`config.mk`:
```
export PLATFORM = ihp-sg13g2
export DESIGN_NAME = ofdm_rx_frame_ctrl_flat
export DESIGN_NICKNAME = d
export VERILOG_FILES = /design/src/rtl/ofdm_rx_frame_ctrl_if.sv /design/src/rtl/ofdm_rx_frame_ctrl.sv /design/src/flat_wrapper.sv
export SDC_FILE = /design/constraint.sdc
export NUM_CORES = 1
export LEC_CHECK = 0
export ABC_AREA = 0
export BUFFER_PORTS_ARGS = -buffer_cell sg13g2_buf_2
export CORE_UTILIZATION = 45
export CTS_CLUSTER_SIZE = 8
export DETAILED_ROUTE_END_ITERATION = 16
export PLACE_DENSITY = 0.73
export SLEW_MARGIN = 40
export SYNTH_ARGS = -nofsm -noshare
export SYNTH_HDL_FRONTEND = slang
export SYNTH_SLANG_ARGS = --single-unit
```
`constraint.sdc`:
```
create_clock -name clk -period 2.4 [get_ports clk]
set_clock_uncertainty 0.2 [all_clocks]
set_input_delay 0.36 -clock clk [delete_from_list [all_inputs] [get_ports clk]]
set_output_delay 0.36 -clock clk [all_outputs]
set_load 0.05 [all_outputs]
```
`src/rtl/ofdm_rx_frame_ctrl_if.sv`:
```
// Control/handshake bundle between the frame sequencer and the receiver top level.
interface ofdm_rx_frame_ctrl_if #(
  parameter int SYM_W = 8
);
  logic             frame_start;
  logic [SYM_W-1:0] num_sym;
  logic             abort;
  logic             adc_valid;
  logic             sync_found;
  logic             rx_out_valid;
  logic             sync_en;
  logic             dp_valid;
  logic             dp_zero;
  logic             sym_start;
  logic [SYM_W-1:0] sym_idx;
  logic             busy;
  logic             frame_done;
  logic             timeout_err;

  modport master (
    output frame_start, num_sym, abort, adc_valid, sync_found, rx_out_valid,
    input  sync_en, dp_valid, dp_zero, sym_start, sym_idx, busy, frame_done, timeout_err
  );

  modport slave (
    input  frame_start, num_sym, abort, adc_valid, sync_found, rx_out_valid,
    output sync_en, dp_valid, dp_zero, sym_start, sym_idx, busy, frame_done, timeout_err
  );
endinterface

```
`src/rtl/ofdm_rx_frame_ctrl.sv`:
```
// Frame sequencer for the MIMO-OFDM receiver: arms sync, drops the cyclic
// prefix, gates NSYM symbols of ADC samples into the datapath, pushes the last
// symbol out with zero-valued flush samples, then waits for every demapped
// output of the frame (or a timeout). No sample data passes through here.
module ofdm_rx_frame_ctrl #(
  parameter int NFFT        = 64,
  parameter int NCP         = 16,
  parameter int FLUSH_EXTRA = 20,
  parameter int TIMEOUT     = 1024,
  parameter int SYM_W       = 8
) (
  input  logic                 clk,
  input  logic                 rst,
  ofdm_rx_frame_ctrl_if.slave  bus
);

  localparam int FLUSH_LEN = NFFT + FLUSH_EXTRA;
  localparam int CNT_W     = $clog2(FLUSH_LEN + NCP + 1);
  localparam int TMO_W     = $clog2(TIMEOUT + 1);

  typedef enum logic [2:0] {
    S_IDLE,
    S_WAIT_SYNC,
    S_CP,
    S_DATA,
    S_FLUSH,
    S_DRAIN,
    S_DONE
  } state_t;

  state_t           state;
  logic [CNT_W-1:0] samp_cnt;
  logic [TMO_W-1:0] tmo_cnt;
  logic [15:0]      out_cnt;
  logic [15:0]      out_cnt_nxt;
  logic [15:0]      out_target;
  logic [SYM_W-1:0] nsym;
  logic [SYM_W-1:0] sym_idx_r;
  logic             timeout_r;
  logic             counting;

  // Demapper outputs of early symbols arrive while later symbols are still
  // coming in, so outputs are counted from sync search through drain.
  assign out_target = 16'(nsym) * 16'(NFFT);
  assign counting   = (state == S_WAIT_SYNC) || (state == S_CP) || (state == S_DATA) ||
                      (state == S_FLUSH) || (state == S_DRAIN);

  // Saturating output count including this cycle's rx_out_valid.
  always_comb begin
    out_cnt_nxt = out_cnt;
    if (counting && bus.rx_out_valid && (out_cnt < out_target)) begin
      out_cnt_nxt = out_cnt + 16'd1;
    end
  end

  // dp_valid follows adc_valid with zero latency so it lines up with the ADC data.
  assign bus.sync_en     = (state == S_WAIT_SYNC);
  assign bus.dp_valid    = ((state == S_DATA) && bus.adc_valid) || (state == S_FLUSH);
  assign bus.dp_zero     = (state == S_FLUSH);
  assign bus.sym_start   = (state == S_DATA) && bus.adc_valid && (samp_cnt == '0);
  assign bus.sym_idx     = sym_idx_r;
  assign bus.busy        = (state != S_IDLE);
  assign bus.frame_done  = (state == S_DONE);
  assign bus.timeout_err = timeout_r;

  // Frame state machine with its sample, timeout and output counters.
  always_ff @(posedge clk) begin
    if (rst) begin
      state     <= S_IDLE;
      samp_cnt  <= '0;
      tmo_cnt   <= '0;
      out_cnt   <= '0;
      nsym      <= '0;
      sym_idx_r <= '0;
      timeout_r <= 1'b0;
    end else if (bus.abort) begin
      state     <= S_IDLE;
      samp_cnt  <= '0;
      tmo_cnt   <= '0;
      out_cnt   <= '0;
      sym_idx_r <= '0;
      timeout_r <= 1'b0;
    end else begin
      timeout_r <= 1'b0;
      out_cnt   <= out_cnt_nxt;
      unique case (state)
        S_IDLE: begin
          if (bus.frame_start) begin
            nsym      <= bus.num_sym;
            out_cnt   <= '0;
            sym_idx_r <= '0;
            tmo_cnt   <= '0;
            samp_cnt  <= '0;
            state     <= (bus.num_sym != '0) ? S_WAIT_SYNC : S_DONE;
          end
        end
        S_WAIT_SYNC: begin
          if (bus.sync_found) begin
            state    <= S_CP;
            samp_cnt <= '0;
          end else if (tmo_cnt == TMO_W'(TIMEOUT - 1)) begin
            timeout_r <= 1'b1;
            tmo_cnt   <= '0;
            state     <= S_IDLE;
          end else begin
            tmo_cnt <= tmo_cnt + 1'b1;
          end
        end
        S_CP: begin
          if (bus.adc_valid) begin
            if (samp_cnt == CNT_W'(NCP - 1)) begin
              samp_cnt <= '0;
              state    <= S_DATA;
            end else begin
              samp_cnt <= samp_cnt + 1'b1;
            end
          end
        end
        S_DATA: begin
          if (bus.adc_valid) begin
            if (samp_cnt == CNT_W'(NFFT - 1)) begin
              samp_cnt <= '0;
              if (sym_idx_r == nsym - SYM_W'(1)) begin
                state <= S_FLUSH;
              end else begin
                sym_idx_r <= sym_idx_r + 1'b1;
                state     <= S_CP;
              end
            end else begin
              samp_cnt <= samp_cnt + 1'b1;
            end
          end
        end
        S_FLUSH: begin
          if (samp_cnt == CNT_W'(FLUSH_LEN - 1)) begin
            samp_cnt <= '0;
            tmo_cnt  <= '0;
            state    <= S_DRAIN;
          end else begin
            samp_cnt <= samp_cnt + 1'b1;
          end
        end
        S_DRAIN: begin
          if (out_cnt_nxt == out_target) begin
            state <= S_DONE;
          end else if (tmo_cnt == TMO_W'(TIMEOUT - 1)) begin
            timeout_r <= 1'b1;
            tmo_cnt   <= '0;
            state     <= S_IDLE;
          end else begin
            tmo_cnt <= tmo_cnt + 1'b1;
          end
        end
        S_DONE: begin
          state <= S_IDLE;
        end
        default: begin
          state <= S_IDLE;
        end
      endcase
    end
  end

endmodule

```
`src/flat_wrapper.sv`:
```
// flat-port wrapper written by rule: the top's interface ports become plain ports
module ofdm_rx_frame_ctrl_flat 
#(
  parameter int NFFT        = 64,
  parameter int NCP         = 16,
  parameter int FLUSH_EXTRA = 20,
  parameter int TIMEOUT     = 1024,
  parameter int SYM_W       = 8
)
  (clk, rst, bus_frame_start, bus_num_sym, bus_abort, bus_adc_valid, bus_sync_found, bus_rx_out_valid, bus_sync_en, bus_dp_valid, bus_dp_zero, bus_sym_start, bus_sym_idx, bus_busy, bus_frame_done, bus_timeout_err);
  ofdm_rx_frame_ctrl_if #(.SYM_W(SYM_W)) bus_i ();
  input  logic clk;
  input  logic rst;
  input wire logic [$bits(bus_i.frame_start)-1:0] bus_frame_start;
  input wire logic [$bits(bus_i.num_sym)-1:0] bus_num_sym;
  input wire logic [$bits(bus_i.abort)-1:0] bus_abort;
  input wire logic [$bits(bus_i.adc_valid)-1:0] bus_adc_valid;
  input wire logic [$bits(bus_i.sync_found)-1:0] bus_sync_found;
  input wire logic [$bits(bus_i.rx_out_valid)-1:0] bus_rx_out_valid;
  output wire logic [$bits(bus_i.sync_en)-1:0] bus_sync_en;
  output wire logic [$bits(bus_i.dp_valid)-1:0] bus_dp_valid;
  output wire logic [$bits(bus_i.dp_zero)-1:0] bus_dp_zero;
  output wire logic [$bits(bus_i.sym_start)-1:0] bus_sym_start;
  output wire logic [$bits(bus_i.sym_idx)-1:0] bus_sym_idx;
  output wire logic [$bits(bus_i.busy)-1:0] bus_busy;
  output wire logic [$bits(bus_i.frame_done)-1:0] bus_frame_done;
  output wire logic [$bits(bus_i.timeout_err)-1:0] bus_timeout_err;
  assign bus_i.frame_start = bus_frame_start;
  assign bus_i.num_sym = bus_num_sym;
  assign bus_i.abort = bus_abort;
  assign bus_i.adc_valid = bus_adc_valid;
  assign bus_i.sync_found = bus_sync_found;
  assign bus_i.rx_out_valid = bus_rx_out_valid;
  assign bus_sync_en = bus_i.sync_en;
  assign bus_dp_valid = bus_i.dp_valid;
  assign bus_dp_zero = bus_i.dp_zero;
  assign bus_sym_start = bus_i.sym_start;
  assign bus_sym_idx = bus_i.sym_idx;
  assign bus_busy = bus_i.busy;
  assign bus_frame_done = bus_i.frame_done;
  assign bus_timeout_err = bus_i.timeout_err;
  ofdm_rx_frame_ctrl #(.NFFT(NFFT), .NCP(NCP), .FLUSH_EXTRA(FLUSH_EXTRA), .TIMEOUT(TIMEOUT), .SYM_W(SYM_W)) u_core (.clk(clk), .rst(rst), .bus(bus_i));
endmodule
```
==> results of run 1 <==
## Yosys cell counts, types with 2 or more instances
master,number,area (µm²)
nor2_1,60,435.5
and2_1,14,127.0
a221oi_1,6,87.09
nand2_1,68,493.5
inv_1,14,76.20
mux2_2,2,39.92
a22oi_1,2,21.70
or2_1,6,54.43
buf_1,19,137.9
or4_1,4,58.06
buf_4,5,72.58
nand2b_1,13,117.9
and4_2,2,32.66
nor4_1,6,65.32
buf_8,5,117.9
nor2b_1,10,90.72
and4_1,3,43.55
o21ai_1,18,163.3
and3_1,9,114.3
nand4_1,8,87.09
a21o_1,11,139.7
nor3_1,14,127.0
xnor2_1,14,203.2
dfrbpq_1,54,2645
buf_2,5,45.36
nand3b_1,7,88.91
or3_1,7,88.91
a21oi_1,42,381.0
mux2_1,5,90.72
xor2_1,19,275.8
nand3_1,17,154.2
## cell type report
cell class              instances  area [µm²]  share of cell area
flip-flops and latches         54        2647              0.3589
clock inverters                 2       10.89            0.001476
tie cells                      54       391.9             0.05314
repair buffers                 55       459.0             0.06224
clock buffers                   9       130.6             0.01771
multi-input cells             372        3660              0.4962
inverters                      14       76.20             0.01033
## sequential cells by signal, indices dropped and copies added (netlist names)
name                    cells
u_core.out_cnt             16
u_core.tmo_cnt             11
u_core.bus.sym_idx          8
u_core.nsym                 8
u_core.samp_cnt             7
u_core.state                3
u_core.bus.timeout_err      1
## worst max-delay path, stage by stage, from the launching register on
cell and delay (ps):
dfrbpq_1 230, nor2b_2 120, a21o_1 130, a221oi_1 160
buf_2 140, nand2_2 90, nor3_2 180, mux2_2 160
a21oi_1 70, a221oi_1 280, buf_2 220, a21oi_1 90
a21o_1 110
## kinds of logic after synthesis
group / Yosys count / synth area share
DFF: 54 / 0.3919
muxes: 7 / 0.01936
AOI/OAI and AO/OA: 79 / 0.1175
other: 1 / 0.001075
buffers and inverters: 48 / 0.06667
and+or+nand+nor: 253 / 0.3325
xor gates and xnor gates: 33 / 0.07097
## metrics by stage
step,power [µW],area (µm²)
after floorplan,1400,7134
after global placement,1432,7200
after detailed placement,1435,7200
after CTS,1777,7341
after global routing,1841,7376
final,1765,7376
## report_power, final
| part | internal, µW | switching (µW) | total [µW] |
|---|---|---|---|
| sequential | 1230 | 7.31 | 1230 |
| clock | 141 | 201 | 342 |
| combinational | 66.2 | 124 | 190 |
## placed cells by master, fill, tap and decap left out, types with 2 or more instances in the layout
master	count
mux2_1	5
or3_1	7
or2_1	6
a21oi_1	42
and2_1	14
nand2b_2	2
o21ai_1	18
nor2b_1	10
nand4_1	8
and4_1	3
buf_1	22
and4_2	2
or4_1	4
tiehi	54
a21o_1	11
nand2b_1	12
nand3b_1	7
xnor2_1	14
buf_4	9
buf_2	33
nor3_1	13
mux2_2	2
nand2_1	68
inv_1	16
nor2_1	60
nand3_1	17
nor3_2	2
a22oi_1	2
dfrbpq_1	53
and3_1	9
a221oi_1	6
xor2_1	19
nor4_1	6
## repair_timing
action	in CTS	in global routing
endpoints found under the setup margin	0	12
endpoints found under the hold margin	0	0
hold buffers	0	0
setup buffers	0	2
resized for setup	0	5
## per-layer routing
layer	up-vias	GRT usage	wire length (µm)
Metal5	-	0	0
Metal4	2	0.004246	742
Metal3	123	0.1098	5387
Metal2	1482	0.1745	5792
Metal1	1753	-	-
## worst min path at each step
| stage | from | to | slack, ps | cells after the start |
|---|---|---|---|---|
| finish | u_core.out_cnt[15] | u_core.out_cnt[15] | 80 | 1 |
| global route | bus_num_sym[3] | u_core.nsym[3] | 60 | 3 |
| CTS | u_core.tmo_cnt[10] | u_core.tmo_cnt[10] | 80 | 2 |
| detailed placement | u_core.tmo_cnt[10] | u_core.tmo_cnt[10] | 70 | 2 |
| global placement | u_core.tmo_cnt[10] | u_core.tmo_cnt[10] | 60 | 2 |
| floorplan | u_core.tmo_cnt[10] | u_core.tmo_cnt[10] | 50 | 2 |
==> flow_summary.ini, run 1 <==
[status]
outcome = complete, no violations

[critical_path]
r2r_end = u_core.tmo_cnt[2]
cp.required_ps = 2330
r2r_slack_ps = 110
cp-end-kind = flip-flop
worst_ep_arrival_time_ps = 2220
path_class = reg -> reg
startpoint_type = flip-flop
timing.rr.start = u_core.out_cnt[11]
crit_path_end = u_core.tmo_cnt[2]
startpoint = u_core.out_cnt[11]
r2r_cells = 12
crit_fanout = 8

[routing]
drc = 0
vias_per_cell = 6.000
wl_per_cell_um = 21.29
drt_first_pass_iters = 4
ant_nets = 0
wirelength_mm = 11.92
drt_iter0_drc = 196
vias = 3360

[sta]
clock.fmax_ghz = 0.4372
worst_pin_slew_ps = 350.2
fin_ws_ps = 112.9
setup_violations = 0
slew_headroom = 0.8603
fanout_violations = 0
fin_crit_sh = 0.9530
drv_slew = 0
tns_ps = 0
whs_ps = 82.21
fin_crit_ps = 2287
hold_violations = 0

[cells_and_area]
final_core_util = 0.5001
fillers = 907
drive_above_1_share = 0.09643
area_growth_pct = 9.274
antenna_cells = 0
fin_nets = 575
instances_no_fill = 560

[floorplan]
num_rows = 32
core_area_um2 = 14750
die_area_um2 = 24800
io_pins = 30
fp.dieW_um = 157.5
die_h_um = 157.5
start_util = 0.4577
tap_cells = 0

[pwr]
powerDensity_nw_per_um2 = 239.3
p_leak_uw = 0.4783
peakVddDrop_v = 0.004824

[clocking]
cts_buffer_depth = 2
clkTransAtPathRegs_ps = 50
cts_sinks = 54
htreeDepth = 3
cts_root_buffer = buf_4
cts_buffers = 9
clk_latency_ps = 250
cts_tree = built

[min_path]
hold_class = reg -> reg

[global_route]
grt_pass1_vias = 3317
grt_pass1_wl_mm = 20.11
grtUsageTotal = 0.07023
antenna_found_initial = 0
grt_max_degree = 9
gr-total-overflow = 0

[placed_design]
placement.io_buffers = 29
gp_congestion = 0.5341
hpwl_mm = 9.555
dp_cells = 547
preCtsSetupSlack_ps = 34.80

[yosys]
synth_seq_cells = 54
synth.distinct_cells = 37
yosysWarnings = 1
syn_inst = 475
synth_flop_cell = dfrbpq_1
synth_seq_area_share = 0.3919
synth_area_um2 = 6750
avgSynthCellArea_um2 = 14.21

[run]
drv_cap = 0
(Power assumes the default switching activity.)
==> run 2: changes to the inputs <==
--- a/config.mk
+++ b/config.mk
@@ -10,6 +10,7 @@
 export CORE_UTILIZATION = 45
 export CTS_CLUSTER_SIZE = 8
 export DETAILED_ROUTE_END_ITERATION = 16
+export GPL_TIMING_DRIVEN = 0
 export PLACE_DENSITY = 0.73
 export SLEW_MARGIN = 40
 export SYNTH_ARGS = -nofsm -noshare
==> run 2 against run 1 <==
  * Register-to-register slack better by 20 ps
  * Sequential cell count did not move
  * Via count increased by 1.3%
  * Worst hold slack worse by 19 ps
  * Cell count rose by 6.8%
  * First-iteration DRC count up 0.51%
  * Combinational power increased by 19%
  * Worst setup slack better by 20 ps
  * Utilization rose by 3.6 points
  * Clock-buffer cell count is the same
  * Critical path type unchanged
  * Largest power group unchanged
==> flow_summary.ini, run 2 (synthesized netlist as in run 1, its figures left out) <==
[status]
outcome = complete, no violations

[clocking]
hold_buffers = 0
cts_tree = built
cts_root_buffer = buf_4
cts_sinks = 54
clkTransAtPathRegs_ps = 50
htreeDepth = 3
cts_buffer_depth = 2
clk_latency_ps = 240
cts_buffers = 9

[routing]
drt_first_pass_iters = 4
vias = 3405
drt_iter0_drc = 197
wl_per_cell_um = 20.52
vias_per_cell = 5.694
ant_nets = 0
drc = 0
wirelength_mm = 12.27

[placed_design]
placement.io_buffers = 28
gp_congestion = 0.4953
dp_cells = 571
hpwl_mm = 9.603

[sta]
rsz0062_at_grt = yes
slew_headroom = 0.8661
clock.fmax_ghz = 0.4412
setup_violations = 0
drv_slew = 0
fin_crit_ps = 2267
fin_crit_sh = 0.9445
worst_pin_slew_ps = 335.6
fanout_violations = 0
tns_ps = 0
hold_violations = 0

[run]
drv_cap = 0

[pwr]
pwr-share-comb = 0.126
p_sw_frac = 0.1850
power_frac_seq = 0.687
powerDensity_nw_per_um2 = 227.0
power.total_uw = 1793
clkPwrFrac = 0.186
peakVddDrop_v = 0.004232
cellInternalPower_uw = 1461
switchingPower_uw = 331.8
p_leak_uw = 0.4580

[global_route]
grt_pass1_wl_mm = 19.58
grt_max_degree = 9
grt_pass1_vias = 3319
antenna_found_initial = 0
gr-total-overflow = 0
grtUsageTotal = 0.06788

[critical_path]
startpoint_type = flip-flop
cp-end-kind = flip-flop
path_class = reg -> reg
crit_fanout = 7
cp.required_ps = 2320
worst_ep_arrival_time_ps = 2190

[cells_and_area]
fillers = 854
largest_reg_flops = 16
instances_no_fill = 598
largestRegisters = u_core.out_cnt (16), u_core.tmo_cnt (11)
area_growth_pct = 17.04
drive_above_1_share = 0.1338
multi_input_area_um2 = 3671
antenna_cells = 0
fin_nets = 613
final_common_cell = nand2_1
top_register = u_core.out_cnt
register_area_um2 = 2664
layout_common_cells = nand2_1, nor2_1, tiehi

[floorplan]
core_area_um2 = 14750
start_util = 0.4577
die_area_um2 = 24800
tap_cells = 0
fp.dieW_um = 157.5
io_pins = 30
die_h_um = 157.5
num_rows = 32

[min_path]
hold_class = in -> reg
==> run 2: worst paths after layout <==
kind	to	depth (start not counted)	start	slack, ps
worst max-delay path	u_core.tmo_cnt[9]	15	u_core.state[1]	130
worst min-delay path	u_core.nsym[5]	2	rst	60
worst max register to register	u_core.tmo_cnt[9]	15	u_core.state[1]	130
worst min register to register	u_core.tmo_cnt[10]	2	u_core.tmo_cnt[10]	70
==> run 2: area by class of cell <==
cell class / count / share of cell area
Clock inverter: 2 / 0.001378
Multi-Input combinational cell: 372 / 0.4646
Sequential cell: 54 / 0.3372
Tie cell: 54 / 0.04961
Inverter: 14 / 0.009876
Timing Repair Buffer: 65 / 0.08222
Buffer: 28 / 0.03859
Clock buffer: 9 / 0.01654
==> run 2: metrics by stage <==
| step | utilization | hold WS, ps | instance area, µm² | worst slack, ps |
|---|---|---|---|---|
| 2_1_floorplan | - | 49.51 | 7134 | 343.3 |
| 3_3_place_gp | 0.5010 | 57.25 | 7388 | 39.25 |
| 3_5_place_dp | 0.5084 | 60.71 | 7497 | -194.1 |
| 4_1_cts | 0.5230 | 48.15 | 7713 | 0.9208 |
| 5_1_grt | 0.5357 | 43.53 | 7900 | -28.42 |
| 6_report | 0.5357 | 62.83 | 7900 | 133.2 |
==> run 2: power groups by stage <==
| stage | Sequential [µW] | Combinational (µW) | Clock, µW |
|---|---|---|---|
| after floorplan | 1250 | 154 | 0 |
| after detailed placement | 1250 | 209 | 0 |
| final | 1230 | 227 | 334 |
| after global routing | 1230 | 250 | 389 |
| after global placement | 1250 | 198 | 0 |
| after CTS | 1230 | 216 | 355 |
==> run 2: repair_timing <==
item | 4_1_cts | 5_1_grt
setup endpoints to repair | 12 | 14
setup buffers | 6 | 17
pin swaps | 9 | 12
resized for setup | 8 | 28
==> run 2: metal layers <==
metal   up-vias  GRT usage  wire length, µm
Metal1     1836          -                -
Metal2     1481     0.1680             6273
Metal3       84     0.1098             5485
Metal4        4          0              449
Metal5        -          0               64
==> run 2: worst max-delay path: stages (launching register included) <==
cell and delay (ps):
dfrbpq_1 180, buf_2 100, nand2_1 70, nand4_1 130, a221oi_1 120, buf_2 140, o21ai_1 60, buf_4 100
or3_1 150, a221oi_1 170, and4_2 250, nand3_1 110, and4_2 140, buf_8 80, buf_2 80, a21o_1 100
